[src/rtl/port_hex_display.sv]
// Round-robin decimal display of the low bytes of three output ports.
// Each byte is converted with a sequential double-dabble and shown as two 7-segment digits.
module port_hex_display #(
  parameter bit SEG_ACTIVE_LOW = 1'b1,
  parameter int HOLD_CYCLES    = 0
) (
  input  logic        io_clk,
  input  logic        reset,
  input  logic [31:0] out_port0,
  input  logic [31:0] out_port1,
  input  logic [31:0] out_port2,
  input  logic        enable,
  output logic [6:0]  hex0,
  output logic [6:0]  hex1,
  output logic [6:0]  hex2,
  output logic [6:0]  hex3,
  output logic [6:0]  hex4,
  output logic [6:0]  hex5,
  output logic        upd,
  output logic [1:0]  cur_port
);

  localparam logic [1:0] ST_LOAD  = 2'd0;
  localparam logic [1:0] ST_SHIFT = 2'd1;
  localparam logic [1:0] ST_STORE = 2'd2;
  localparam logic [1:0] ST_HOLD  = 2'd3;

  localparam logic [6:0] SEG_XOR   = SEG_ACTIVE_LOW ? 7'h7F : 7'h00;
  localparam logic [6:0] SEG_BLANK = 7'h00 ^ SEG_XOR;
  localparam logic [6:0] SEG_DASH  = 7'h40 ^ SEG_XOR;
  localparam logic [8:0] HOLD_LIM  = 9'(HOLD_CYCLES);

  // Digit to segments {g,f,e,d,c,b,a}, polarity applied; non-decimal codes blank.
  function automatic logic [6:0] seg_encode(input logic [3:0] d);
    logic [6:0] s;
    case (d)
      4'd0:    s = 7'h3F;
      4'd1:    s = 7'h06;
      4'd2:    s = 7'h5B;
      4'd3:    s = 7'h4F;
      4'd4:    s = 7'h66;
      4'd5:    s = 7'h6D;
      4'd6:    s = 7'h7D;
      4'd7:    s = 7'h07;
      4'd8:    s = 7'h7F;
      4'd9:    s = 7'h6F;
      default: s = 7'h00;
    endcase
    return s ^ SEG_XOR;
  endfunction

  // One double-dabble iteration on {hundreds,tens,units,bin}.
  function automatic logic [19:0] dabble_step(input logic [19:0] r);
    logic [19:0] t;
    t = r;
    t[11:8]  = (t[11:8]  >= 4'd5) ? t[11:8]  + 4'd3 : t[11:8];
    t[15:12] = (t[15:12] >= 4'd5) ? t[15:12] + 4'd3 : t[15:12];
    t[19:16] = (t[19:16] >= 4'd5) ? t[19:16] + 4'd3 : t[19:16];
    return {t[18:0], 1'b0};
  endfunction

  logic [1:0]      state_q, state_d;
  logic [1:0]      cur_port_q, cur_port_d;
  logic [19:0]     shreg_q, shreg_d;
  logic [2:0]      cnt_q, cnt_d;
  logic [7:0]      hold_q, hold_d;
  logic            upd_q, upd_d;
  logic [5:0][6:0] hex_q, hex_d;
  logic [7:0]      port_byte_s;
  logic [6:0]      tens_seg_s, units_seg_s;
  logic            unused_port_bits_s;

  assign unused_port_bits_s = ^{out_port0[31:8], out_port1[31:8], out_port2[31:8]};

  // Select the byte of the port currently being scanned.
  always_comb begin
    port_byte_s = out_port0[7:0];
    case (cur_port_q)
      2'd0:    port_byte_s = out_port0[7:0];
      2'd1:    port_byte_s = out_port1[7:0];
      2'd2:    port_byte_s = out_port2[7:0];
      default: port_byte_s = out_port0[7:0];
    endcase
  end

  // Digit pair for the finished conversion; three-digit values show as dashes.
  always_comb begin
    tens_seg_s  = SEG_DASH;
    units_seg_s = SEG_DASH;
    if (shreg_q[19:16] == 4'd0) begin
      tens_seg_s  = seg_encode(shreg_q[15:12]);
      units_seg_s = seg_encode(shreg_q[11:8]);
    end else begin
      tens_seg_s  = SEG_DASH;
      units_seg_s = SEG_DASH;
    end
  end

  // Scanner FSM next-state logic.
  always_comb begin
    state_d    = state_q;
    cur_port_d = cur_port_q;
    shreg_d    = shreg_q;
    cnt_d      = cnt_q;
    hold_d     = hold_q;
    upd_d      = 1'b0;
    hex_d      = hex_q;
    case (state_q)
      ST_LOAD: begin
        if (enable) begin
          shreg_d = {12'd0, port_byte_s};
          cnt_d   = 3'd0;
          state_d = ST_SHIFT;
        end else begin
          state_d = ST_LOAD;
        end
      end
      ST_SHIFT: begin
        shreg_d = dabble_step(shreg_q);
        cnt_d   = cnt_q + 3'd1;
        if (cnt_q == 3'd7) begin
          state_d = ST_STORE;
        end else begin
          state_d = ST_SHIFT;
        end
      end
      ST_STORE: begin
        upd_d      = 1'b1;
        hold_d     = 8'd0;
        cur_port_d = (cur_port_q == 2'd2) ? 2'd0 : cur_port_q + 2'd1;
        state_d    = (HOLD_LIM != 9'd0) ? ST_HOLD : ST_LOAD;
        case (cur_port_q)
          2'd0: begin
            hex_d[1] = tens_seg_s;
            hex_d[0] = units_seg_s;
          end
          2'd1: begin
            hex_d[3] = tens_seg_s;
            hex_d[2] = units_seg_s;
          end
          2'd2: begin
            hex_d[5] = tens_seg_s;
            hex_d[4] = units_seg_s;
          end
          default: hex_d = hex_q;
        endcase
      end
      ST_HOLD: begin
        if (({1'b0, hold_q} + 9'd1) >= HOLD_LIM) begin
          hold_d  = 8'd0;
          state_d = ST_LOAD;
        end else begin
          hold_d  = hold_q + 8'd1;
          state_d = ST_HOLD;
        end
      end
      default: state_d = ST_LOAD;
    endcase
  end

  // State and output registers; reset discards any partial conversion.
  always_ff @(posedge io_clk or posedge reset) begin
    if (reset) begin
      state_q    <= ST_LOAD;
      cur_port_q <= 2'd0;
      shreg_q    <= 20'd0;
      cnt_q      <= 3'd0;
      hold_q     <= 8'd0;
      upd_q      <= 1'b0;
      hex_q      <= {6{SEG_BLANK}};
    end else begin
      state_q    <= state_d;
      cur_port_q <= cur_port_d;
      shreg_q    <= shreg_d;
      cnt_q      <= cnt_d;
      hold_q     <= hold_d;
      upd_q      <= upd_d;
      hex_q      <= hex_d;
    end
  end

  assign hex0     = hex_q[0];
  assign hex1     = hex_q[1];
  assign hex2     = hex_q[2];
  assign hex3     = hex_q[3];
  assign hex4     = hex_q[4];
  assign hex5     = hex_q[5];
  assign upd      = upd_q;
  assign cur_port = cur_port_q;

endmodule

[config.mk]
export PLATFORM = ihp-sg13g2
export DESIGN_NAME = port_hex_display
export DESIGN_NICKNAME = d
export VERILOG_FILES = /design/src/rtl/port_hex_display.sv
export SDC_FILE = /design/constraint.sdc
export NUM_CORES = 1
export LEC_CHECK = 0
export ABC_AREA = 1
export BUFFER_PORTS_ARGS = -buffer_cell sg13g2_buf_2
export CAP_MARGIN = 10
export CORE_UTILIZATION = 50
export DETAILED_ROUTE_END_ITERATION = 16
export HOLD_SLACK_MARGIN = 0.05
export PLACE_DENSITY_LB_ADDON = 0.08
export REMOVE_ABC_BUFFERS = 1
export SYNTH_ARGS = -nofsm -noshare
export SYNTH_HDL_FRONTEND = slang
export SYNTH_SLANG_ARGS = --single-unit
[constraint.sdc]
create_clock -name io_clk -period 2.1 [get_ports io_clk]
set_clock_uncertainty 0.2 [all_clocks]
set_input_delay 0.21 -clock io_clk [delete_from_list [all_inputs] [get_ports io_clk]]
set_output_delay 0.21 -clock io_clk [all_outputs]
set_load 0.05 [all_outputs]
# Yosys cells after proc, flatten, opt, wreduce, memory -nomap -nowiden
# Memories as Yosys holds them, arrays and structs flattened.
# Index checks and enable logic that the tools add are counted.
[totals] register_bits=70 rom_bits=224 inputBits=99 output_inout_bits=45 mem_count=2
[op_classes] addsub=5 order_cmp=3 n_eq_ne=7 n_mux=17 n_bitwise=2 reduce_logical=9
[mem_list] memory="(no name shown)" words=16 word_bits=7 read_ports=1 rd_ports_with_merged_regs=0 wr=0 line_no="36" text="case (d)"
[mem_list] memory="(no name shown)" words=16 word_bits=7 read_ports=1 rd_ports_with_merged_regs=0 wr=0 line_no="36"
[op_table] operator="$pmux 20 s2" count=1
[op_table] operator="$mux 7" count=4
[op_table] operator="$mux 20" count=1
[op_table] operator="$pmux 8 s2" count=1
[op_table] operator="$not 7->7" count=2
[op_table] operator="$ge 4x3->1 const B" count=3
[op_table] operator="$add 4x2->4 const B" count=2
[op_table] operator="$mux 4" count=2
[op_table] operator="$reduce_and 2->1" count=4
[op_table] operator="$eq 2x2->1 const B" count=3
[op_table] operator="$mux 3" count=2
[op_table] operator="$pmux 2 s3" count=1
[op_table] operator="$pmux 3 s2" count=1
[op_table] operator="$eq 2x1->1 const B" count=2
[op_table] operator="$logic_not 2->1" count=2
[op_table] operator="$logic_not 4->1" count=1
[op_table] operator="$mux 2" count=2
[op_table] operator="$add 3x1->3 const B" count=1
[op_table] operator="$add 3x2->3 const B" count=1
[op_table] operator="$eq 3x3->1 const B" count=1
[op_table] operator="$add 2x1->2 const B" count=1
[op_table] operator="$mux 1" count=2
[op_table] operator="$ne 2x2->1 const B" count=1
[op_table] operator="$reduce_bool 2->1" count=1
[op_table] operator="$reduce_or 2->1" count=1

# Logic depth before layout (Yosys ltp)
# Gate-level depths: netlist (run 1).
[depth] depth_word=4 ltp_mapped=9 mapped_depth_nobuf=9

# Worst setup path before layout (run 1)
# Ideal clock, no wire load.
[synth_path] kind="register -> register" from="register cur_port_q[0], in the netlist cur_port[0]" to="register hex_q (netlist bit hex2[4])" arrival_ns=0.987 required_time_ns=1.769 setup_slack_ns=0.783 stages_incl_launch_ff=8 n_path_buf=1 path_cell_list="dfrbpq_1 -> inv_1 -> nor2_2 -> inv_2 -> nor2_2 -> buf_2 -> nand2_1 -> o21ai_1"
[synth_between] elab_chain_len=2
[synth_lines] element="from (decl)" line_no="63" text="logic [1:0] cur_port_q, cur_port_d;"
[synth_lines] element="from (signal assigned)" line_no="173" text="cur_port_q <= cur_port_d;"
[synth_lines] element="$eq 2x1->1" line_no="132" text="case (cur_port_q)"
[synth_lines] element="$reduce_and 2->1 (no source line)"
[synth_lines] element="to (signal assigned)" line_no="170" text="hex_q <= {6{SEG_BLANK}};"
[synth_lines] element="to (decl)" line_no="68" text="logic [5:0][6:0] hex_q, hex_d;"
# No other way between the ends.
# A chain may end at the register's enable or synchronous reset.

# Worst setup path in the final report (run 1)
[layout_path] from="register cur_port_q[1], in the netlist cur_port[1]" to="register shreg_q[5]"
[layout_between] elab_chain_len=4
[layout_lines] element="$eq 2x2->1 / $eq 2x1->1 (equally long branches)" line_no="78" text="case (cur_port_q)"
[layout_lines] element="$pmux 8 s2 *" line_no="78"
[layout_lines] element="$mux 20 *" line_no="110" text="if (enable) begin"
[layout_lines] element="$pmux 20 s2 *" line_no="108" text="case (state_q)"
[layout_lines] element="to (signal assigned)" line_no="174" text="shreg_q <= shreg_d;"
[layout_lines] element="to (decl)" line_no="64" text="logic [19:0] shreg_q, shreg_d;"
# Every way passes the cells marked *; elsewhere a longest branch is shown, timed or not. The select of a mux whose other input is x is not followed.

==> results.cfg, run 1 <==
[sta]
timing.final.setup_violations = 0
max-slew-margin-rel = 0.874
timing.setup.tns_ns = 0
timing.final.hold_violations = 0
worst-slew-pin-transition_ns = 0.316
rsz0062_at_grt = no
timing_max_transition_violations_final = 0
fmax_ghz = 0.516
final.period_utilization = 0.922
final_period_demand_of_the_worst_path_ns = 1.94
final.setup.worst_slack_ns = 0.164
worst_hold_slack_ns = 0.0887
fanout_violations = 1

[cells_and_area]
layout.nets = 657
finish.utilization = 0.641
finish.cell_count_without_fillers = 566
diodes = 0
finish.instance_area_sq_um = 7760
areaGrowthSynthToFinish_pct = 25.8
fraction_of_layout_instances_using_a_drive_strength_above_1 = 0.186
filler_cell_count = 632

[clock_network]
clock_tree_from_tritoncts = done
cts_post_setup_buffers_inserted = 0
sinks_on_clock_net = 70
worst_skew_pair.late_latency_ns = 0.33
ctsRootBufferMaster = sg13g2_buf_4
h-tree-depth = 4
cts-resized-gates = 0
clk_path_buf_depth = 2
cts_hold_buf = 22
clk_transition_reported_paths_ns = 0.03
cts_made_buffers = 17

[global_route]
initial_antenna_violation_count = 0
grt_max_degree = 17
gr-total-overflow = 0
grt_first_pass_wirelength_mm = 19.0
first_global_vias = 3191
grt.total_usage = 0.0776

[logic_synthesis]
leading_post_synthesis_cells_by_instance_count = sg13g2_nand2_1 (96), sg13g2_inv_1 (76), sg13g2_dfrbpq_1 (70), sg13g2_nor2_1 (43), sg13g2_a21oi_1 (38)
syn_area_sq_um = 6170
synthMostInstantiatedCell = sg13g2_nand2_1
ys_seq_area_frac = 0.556
synth_ff_type = sg13g2_dfrbpq_1
synth_cell_type_count = 20
ys_warn_count = 1
netlist_top_cells_area = sg13g2_dfrbpq_1 (56%), sg13g2_nand2_1 (11%), sg13g2_inv_1 (6.7%)
synthCells = 419
mean_instance_size_in_the_synthesized_netlist_sq_um = 14.7
postSynthRegisterBits = 70
synthDominantCellAreaShare = 0.556
netlist.top_cell.by_area = sg13g2_dfrbpq_1

[placed_design]
final_wtd_congestion = 0.573
buffer_ports.inserted = 71
place_worst_setup_slack_ns = 0.654
placedInstanceArea_sq_um = 6950
dp.final_hpwl_mm = 8.75
placed_cells = 517

[routing]
antenna_violating_nets_post_route = 0
drt_iter0_markers = 157
postRouteWirelength_mm = 11.5
route.detailed.wl_per_inst_microns = 20.3
detail_route.drc_violations = 0
vias = 3060
detail_route.vias_per_cell = 5.41
number_of_search_and_repair_iterations_in_the_first_detailed_routing_pass = 6

[worst_setup_path]
timing.critical_path.from_type = flop
worst_ep_required_time_ns = 2.11
crit_path_end_kind = flop
ff2ff_setup_slack_ns = 0.16
path_class = reg -> reg
path_max_fanout = 8
crit_arrival_ns = 1.95

[job]
maxCapViolations = 0

[status]
run_status = finished with violations
failed_checks = max-fanout violations

[power]
finalPower_mw = 5.37
vdd_ir_drop_max_mv = 19.8
power_density_nw_per_um2 = 692
p_leak_nw = 316

[floorplanning]
fp-row-count = 29
floorplan.initialDensity = 0.510
ioPinCount = 144
fp.dieArea_sq_um = 21300
fp.dieH_microns = 146
tapCellCount = 0
placeableCoreArea_sq_um = 12100
die_w_microns = 146

[hold_path]
hold_path.class = reg -> reg
==> state kept, by name (all words and copies together) (netlist names) <==
name / count
cnt_q: 3
cur_port: 2
hex0: 7
hex1: 7
hex2: 7
hex3: 7
hex4: 7
hex5: 7
shreg_q: 20
state_q: 2
upd: 1
==> critical path: stages (launching register included) <==
cell and delay, ns:
sg13g2_dfrbpq_1 0.22, sg13g2_inv_1 0.07, sg13g2_nor2_2 0.04, sg13g2_inv_2 0.04, sg13g2_nand2_1 0.19, sg13g2_o21ai_1 0.16, sg13g2_dlygate4sd3_1 0.41, sg13g2_nand2_1 0.04
sg13g2_dlygate4sd3_1 0.40, sg13g2_nand2_1 0.04
==> layer usage <==
| layer | vias to the layer above | global-route usage | routed length [microns] |
|---|---|---|---|
| Metal5 | - | 0 | 0 |
| Metal4 | 0 | 0.00130 | 343 |
| Metal3 | 55 | 0.123 | 5120 |
| Metal2 | 1347 | 0.194 | 6020 |
| Metal1 | 1658 | - | - |
==> cell type report <==
cell class	count	area, sq um	share of cell area
Sequential cell	70	3430	0.442
Inverter	82	464	0.0599
Multi-Input combinational cell	259	2160	0.278
Timing Repair Buffer	128	1260	0.162
Clock inverter	10	54.4	0.00701
Clock buffer	17	392	0.0505
==> placed cells by master, fill, tap and decap left out, drive strengths merged <==
| master | n |
|---|---|
| buf | 123 |
| nand2 | 98 |
| inv | 92 |
| dfrbpq | 70 |
| nor2 | 49 |
| a21oi | 38 |
| o21ai | 35 |
| dlygate4sd3 | 22 |
| a22oi | 15 |
| nand3 | 14 |
| nand2b | 3 |
| nor3 | 3 |
| xnor2 | 2 |
| nor2b | 1 |
| nand4 | 1 |
==> where the power goes <==
part,switching (mW),internal (mW)
registers,0.186,2.44
clock network,0.364,0.588
logic,1.18,0.621
total,1.73,3.65
==> cell families after synthesis <==
| group | synth area share |
|---|---|
| buffers and inverters | 0.0941 |
| AOI/OAI and AO/OA | 0.134 |
| xor gates and xnor gates | 0.00471 |
| and+or+nand+nor | 0.211 |
| DFF | 0.556 |
==> path summary, 6_finish.rpt <==
path,startpoint,to,cells after the start
worst min-delay path,shreg_q[7],shreg_q[8],2
worst min register to register,shreg_q[7],shreg_q[8],2
max in group asynchronous,reset,hex3[2],5
worst max-delay path,cur_port[1],shreg_q[5],9
worst max register to register,cur_port[1],shreg_q[5],9
min in group asynchronous,reset,shreg_q[4],3
Power figures use the tool's default switching activity.
==> inputs of run 2 (changes only) <==
- CORE_UTILIZATION: 50 -> 29
==> run 2 against run 1 <==
  * The run still ends with max-fanout violations unresolved
  * Die area grew 53%
  * Largest cell class unchanged
  * Count of clock-buffer cells in the layout unchanged
  * Sequential cell count unchanged
  * Setup slack better by 0.43 ns
  * First-iteration DRC count shrank 28%
  * Register-to-register slack better by 0.43 ns
  * Sequential power hardly changed
  * Core utilization shrank 26 points
  * Critical path depth decreased by 1
  * Sequential share of layout area is 1.3 points lower
  * Power up 12%
==> results.cfg, run 2 (synthesis gave the netlist of run 1 again) <==
[clock_network]
cts_made_buffers = 17
clk_transition_reported_paths_ns = 0.03
ctsRootBufferMaster = sg13g2_buf_8
clock_tree_from_tritoncts = done
worst_skew_pair.late_latency_ns = 0.29
h-tree-depth = 4
cts_post_setup_buffers_inserted = 0
clk_path_buf_depth = 2
sinks_on_clock_net = 70
cts-resized-gates = 0

[power]
share_seq_of_total_power = 0.435
vdd_ir_drop_max_mv = 7.96
p_leak_nw = 854
power_density_nw_per_um2 = 754
power_report.internal_total_mw = 4.20
clkPwrFrac = 0.269
switching_power_share_of_the_total = 0.304
finalPower_mw = 6.03
comb_power_share = 0.296
total_switching_power_mw = 1.84

[sta]
timing.final.hold_violations = 0
final.setup.worst_slack_ns = 0.593
timing_max_transition_violations_final = 0
fanout_violations = 1
final_period_demand_of_the_worst_path_ns = 1.51
timing.setup.tns_ns = 0
rsz0062_at_grt = no
max-slew-margin-rel = 0.855
final.period_utilization = 0.718
timing.final.setup_violations = 0
worst-slew-pin-transition_ns = 0.363
fmax_ghz = 0.664

[floorplanning]
fp-row-count = 38
tapCellCount = 0
floorplan.initialDensity = 0.295
fp.dieH_microns = 181
ioPinCount = 144
die_w_microns = 181
fp.dieArea_sq_um = 32700
placeableCoreArea_sq_um = 20900

[hold_path]
hold_path.class = reg -> reg
min_delay_path_depth = 2

[routing]
drt_iter0_markers = 113
detail_route.drc_violations = 0
vias = 2978
number_of_search_and_repair_iterations_in_the_first_detailed_routing_pass = 4
postRouteWirelength_mm = 12.4
detail_route.vias_per_cell = 5.36
antenna_violating_nets_post_route = 0
route.detailed.wl_per_inst_microns = 22.3

[placed_design]
final_wtd_congestion = 0.551
buffer_ports.inserted = 71
placed_cells = 512
place_worst_setup_slack_ns = 0.674
dp.final_hpwl_mm = 9.53

[worst_setup_path]
timing.critical_path.slowest_stage_cell = sg13g2_dlygate4sd3_1
crit_path_frequent_cell = sg13g2_nand2_1
crit_path_max_incr_delay_ns = 0.40
worst-r2r-cell-count = 8
timing.critical_path.from_type = flop
crit_arrival_ns = 1.48
worst_ep_required_time_ns = 2.07
crit_path_end_kind = flop
path_class = reg -> reg
path_max_fanout = 8
timing.critical_path.cells = inv_1 -> nor2_2 -> buf_1 -> a22oi_1 -> o21ai_1 -> dlygate4sd3_1 -> nand2_1 -> nand2_1

[global_route]
grt_first_pass_wirelength_mm = 20.1
grt_max_degree = 17
grt.total_usage = 0.0530
gr-total-overflow = 0
first_global_vias = 3256
initial_antenna_violation_count = 0

[job]
maxCapViolations = 0

[cells_and_area]
finish.cell_count_without_fillers = 556
largest_register_ff_count = 20
areaGrowthSynthToFinish_pct = 29.6
layout_commonest_cell = sg13g2_nand2_1
mostFrequentLayoutCells = sg13g2_nand2_1 (96), sg13g2_inv_1 (86), sg13g2_buf_2 (72)
finish.utilization = 0.383
fraction_of_layout_instances_using_a_drive_strength_above_1 = 0.187
diodes = 0
max_flop_register = shreg_q
layout.nets = 647

[status]
run_status = finished with violations
failed_checks = max-fanout violations
==> run 2: changes by cell type in the layout (fill, tap and decap cells not counted) <==
cell / delta
sg13g2_buf_2: -1
sg13g2_dlygate4sd3_1: -5
sg13g2_buf_8: -15
sg13g2_buf_4: -1
sg13g2_buf_1: -4
sg13g2_buf_16: +16
==> run 2: per-stage QoR <==
| step | hold WS, ns | area (sq um) |
|---|---|---|
| floorplan | 0.0682 | 6050 |
| global placement | 0.0859 | 6920 |
| detailed placement | 0.0846 | 6920 |
| CTS | 0.0944 | 8000 |
| global route | 0.113 | 8000 |
| finish | 0.0936 | 8000 |
==> run 2: cell type report <==
class / instances / area (sq um)
flip-flops and latches: 70 / 3430
clock inverters: 10 / 54.4
fillers: 1331 / 12900
clock buffers: 17 / 749
multi-input cells: 259 / 2160
inverters: 82 / 464
repair buffers: 118 / 1140
==> run 2: final timing paths <==
check	startpoint	endpoint	slack, ns
max	cur_port[0]	shreg_q[5]	0.59
min	shreg_q[0]	shreg_q[0]	0.09
max reg2reg	cur_port[0]	shreg_q[5]	0.59
min reg2reg	shreg_q[0]	shreg_q[0]	0.09
max in group asynchronous	reset	shreg_q[5]	1.13
min in group asynchronous	reset	hex2[3]	0.16
==> run 2: worst max-delay path, delay by kind of cell, from the launching register on <==
family | cells | cell delay [ns]
DFF | 1 | 0.22
buffers and inverters | 3 | 0.64
and+or+nand+nor | 3 | 0.16
AOI/OAI and AO/OA | 2 | 0.16
==> run 2: power groups by stage <==
stage	sequential, mW	combinational [mW]	clock [mW]
after floorplan	2.62	1.21	0
after global placement	2.65	1.69	0
after detailed placement	2.65	1.70	0
after CTS	2.63	1.82	1.65
after global routing	2.67	1.99	1.72
final	2.63	1.78	1.62
==> run 2: what timing repair did <==
action | in CTS | in global routing
hold buffers | 17 | 0
endpoints found under the setup margin | 0 | 0
endpoints found under the hold margin | 11 | 0
==> run 2: layer usage <==
layer	track usage	wire (microns)
Metal2	0.121	6340
Metal3	0.0934	5950
Metal4	0	131
Metal5	0	0
==> inputs of run 3 (changes only) <==
- clock period: 2.1 -> 1.45 ns (I/O delays scaled with it)
==> run 3 against run 2 <==
  * The flow still finishes with violations (max-fanout violations)
  * Sequential share of layout area shrank 1.4 points
  * Via count grew 2.9%
  * Highest routed layer unchanged
  * Final area grew 3.4%
  * Combinational power grew 41%
==> results.cfg, run 3 (synthesis gave the netlist of run 1 again) <==
[status]
run_status = finished with violations
failed_checks = max-fanout violations

[sta]
timing.final.setup_violations = 0
fmax_ghz = 0.800
worst-slew-pin-transition_ns = 0.278
final_period_demand_of_the_worst_path_ns = 1.25
final.setup.worst_slack_ns = 0.201
final.period_utilization = 0.862
rsz0062_at_grt = no
timing_max_transition_violations_final = 0
timing.final.hold_violations = 0
fanout_violations = 1
timing.setup.tns_ns = 0
worst_hold_slack_ns = 0.0701
max-slew-margin-rel = 0.889

[power]
vdd_ir_drop_max_mv = 18.3
p_leak_nw = 838
power_density_nw_per_um2 = 1050

[routing]
wirelength_metal2_mm = 6.64
vias = 3063
postRouteWirelength_mm = 12.8
route.metal4.wl_microns = 124
number_of_search_and_repair_iterations_in_the_first_detailed_routing_pass = 4
detail_route.vias_per_cell = 5.33
detail_route.drc_violations = 0
drt_iter0_markers = 127
metal3_wirelength_mm = 6.05
route.detailed.wl_per_inst_microns = 22.3
antenna_violating_nets_post_route = 0

[worst_setup_path]
timing.critical_path.from_type = flop
path_class = reg -> reg
worst_ep_required_time_ns = 1.41
worst-r2r-cell-count = 5
crit_arrival_ns = 1.21
crit_path_end_kind = flop
path_max_fanout = 7

[clock_network]
cts-resized-gates = 0
sinks_on_clock_net = 70
clk_path_buf_depth = 2
clk_transition_reported_paths_ns = 0.03
clock_tree_from_tritoncts = done
cts_made_buffers = 17
ctsRootBufferMaster = sg13g2_buf_8
worst_skew_pair.late_latency_ns = 0.29
h-tree-depth = 4

[cells_and_area]
max_flop_register = shreg_q
finish.utilization = 0.396
largest_register_ff_count = 20
areaGrowthSynthToFinish_pct = 34.1
layout.nets = 666
filler_cell_count = 1334
diodes = 0
fraction_of_layout_instances_using_a_drive_strength_above_1 = 0.197
mostFrequentLayoutCells = sg13g2_nand2_1 (96), sg13g2_inv_1 (86), sg13g2_buf_2 (77)
layout_commonest_cell = sg13g2_nand2_1

[hold_path]
hold_path.class = in -> async

[placed_design]
dp.final_hpwl_mm = 9.60
place_worst_setup_slack_ns = 0.158
final_wtd_congestion = 0.550
buffer_ports.inserted = 71

[floorplanning]
ioPinCount = 144
die_w_microns = 181
placeableCoreArea_sq_um = 20900
tapCellCount = 0
fp-row-count = 38
fp.dieH_microns = 181
fp.dieArea_sq_um = 32700
floorplan.initialDensity = 0.295

[global_route]
initial_antenna_violation_count = 0
grt_first_pass_wirelength_mm = 20.7
grt.total_usage = 0.0554
grt_max_degree = 17
first_global_vias = 3261
gr-total-overflow = 0

[job]
maxCapViolations = 0
## run 3: changes by cell type in the layout (fill, tap and decap cells not counted)
cell / before / now
sg13g2_buf_2: 72 / 77
sg13g2_buf_1: 29 / 31
sg13g2_buf_4: 0 / 1
sg13g2_buf_8: 1 / 4
sg13g2_dlygate4sd3_1: 17 / 25
## run 3: power by group
| group | internal [mW] | switching, mW | total [mW] |
|---|---|---|---|
| registers | 3.53 | 0.270 | 3.80 |
| logic | 0.801 | 1.71 | 2.51 |
| clock network | 1.67 | 0.681 | 2.35 |
## run 3: layer usage
layer   up-vias  part of all wire  track usage
Metal1     1686                 -            -
Metal2     1349              0.52        0.130
Metal3       28              0.47       0.0950
Metal4        0            0.0097            0
Metal5        -                 0            0
## run 3: cell type report
class                   instances  area (sq um)  share of cell area
flip-flops and latches         70          3430               0.414
multi-input cells             259          2160               0.261
repair buffers                137          1420               0.171
clock buffers                  17           749              0.0906
inverters                      82           464              0.0561
clock inverters                10          54.4             0.00658
## run 3: path summary, 6_finish.rpt
| kind | slack, ns | to | startpoint |
|---|---|---|---|
| min in group io_clk | 0.09 | shreg_q[0] | shreg_q[0] |
| setup reg to reg | 0.20 | hex2[1] | shreg_q[9] |
| setup / recovery | 0.20 | hex2[1] | shreg_q[9] |
| hold reg to reg | 0.09 | shreg_q[0] | shreg_q[0] |
| hold / removal | 0.07 | hex3[4] | reset |
| max in group asynchronous | 0.70 | hex2[1] | reset |
## run 3: metrics by stage
step	cells	power (mW)	area, sq um
after floorplan	411	5.55	6050
after global placement	523	6.33	7060
after detailed placement	523	6.34	7060
after CTS	575	8.77	8270
after global routing	575	9.17	8270
final	575	8.66	8270
## run 3: worst max-delay path, cell delays in order, from the launching register on
cell,delay [ns]
sg13g2_dfrbpq_1,0.24
sg13g2_nor2_1,0.10
sg13g2_nor2_1,0.15
sg13g2_nand2_1,0.10
sg13g2_o21ai_1,0.23
sg13g2_a21oi_1,0.10
## run 3: repair_timing
item / CTS / global route
hold endpoints to repair: 11 / 0
setup buffers: 0 / 0
hold buffers: 25 / 0
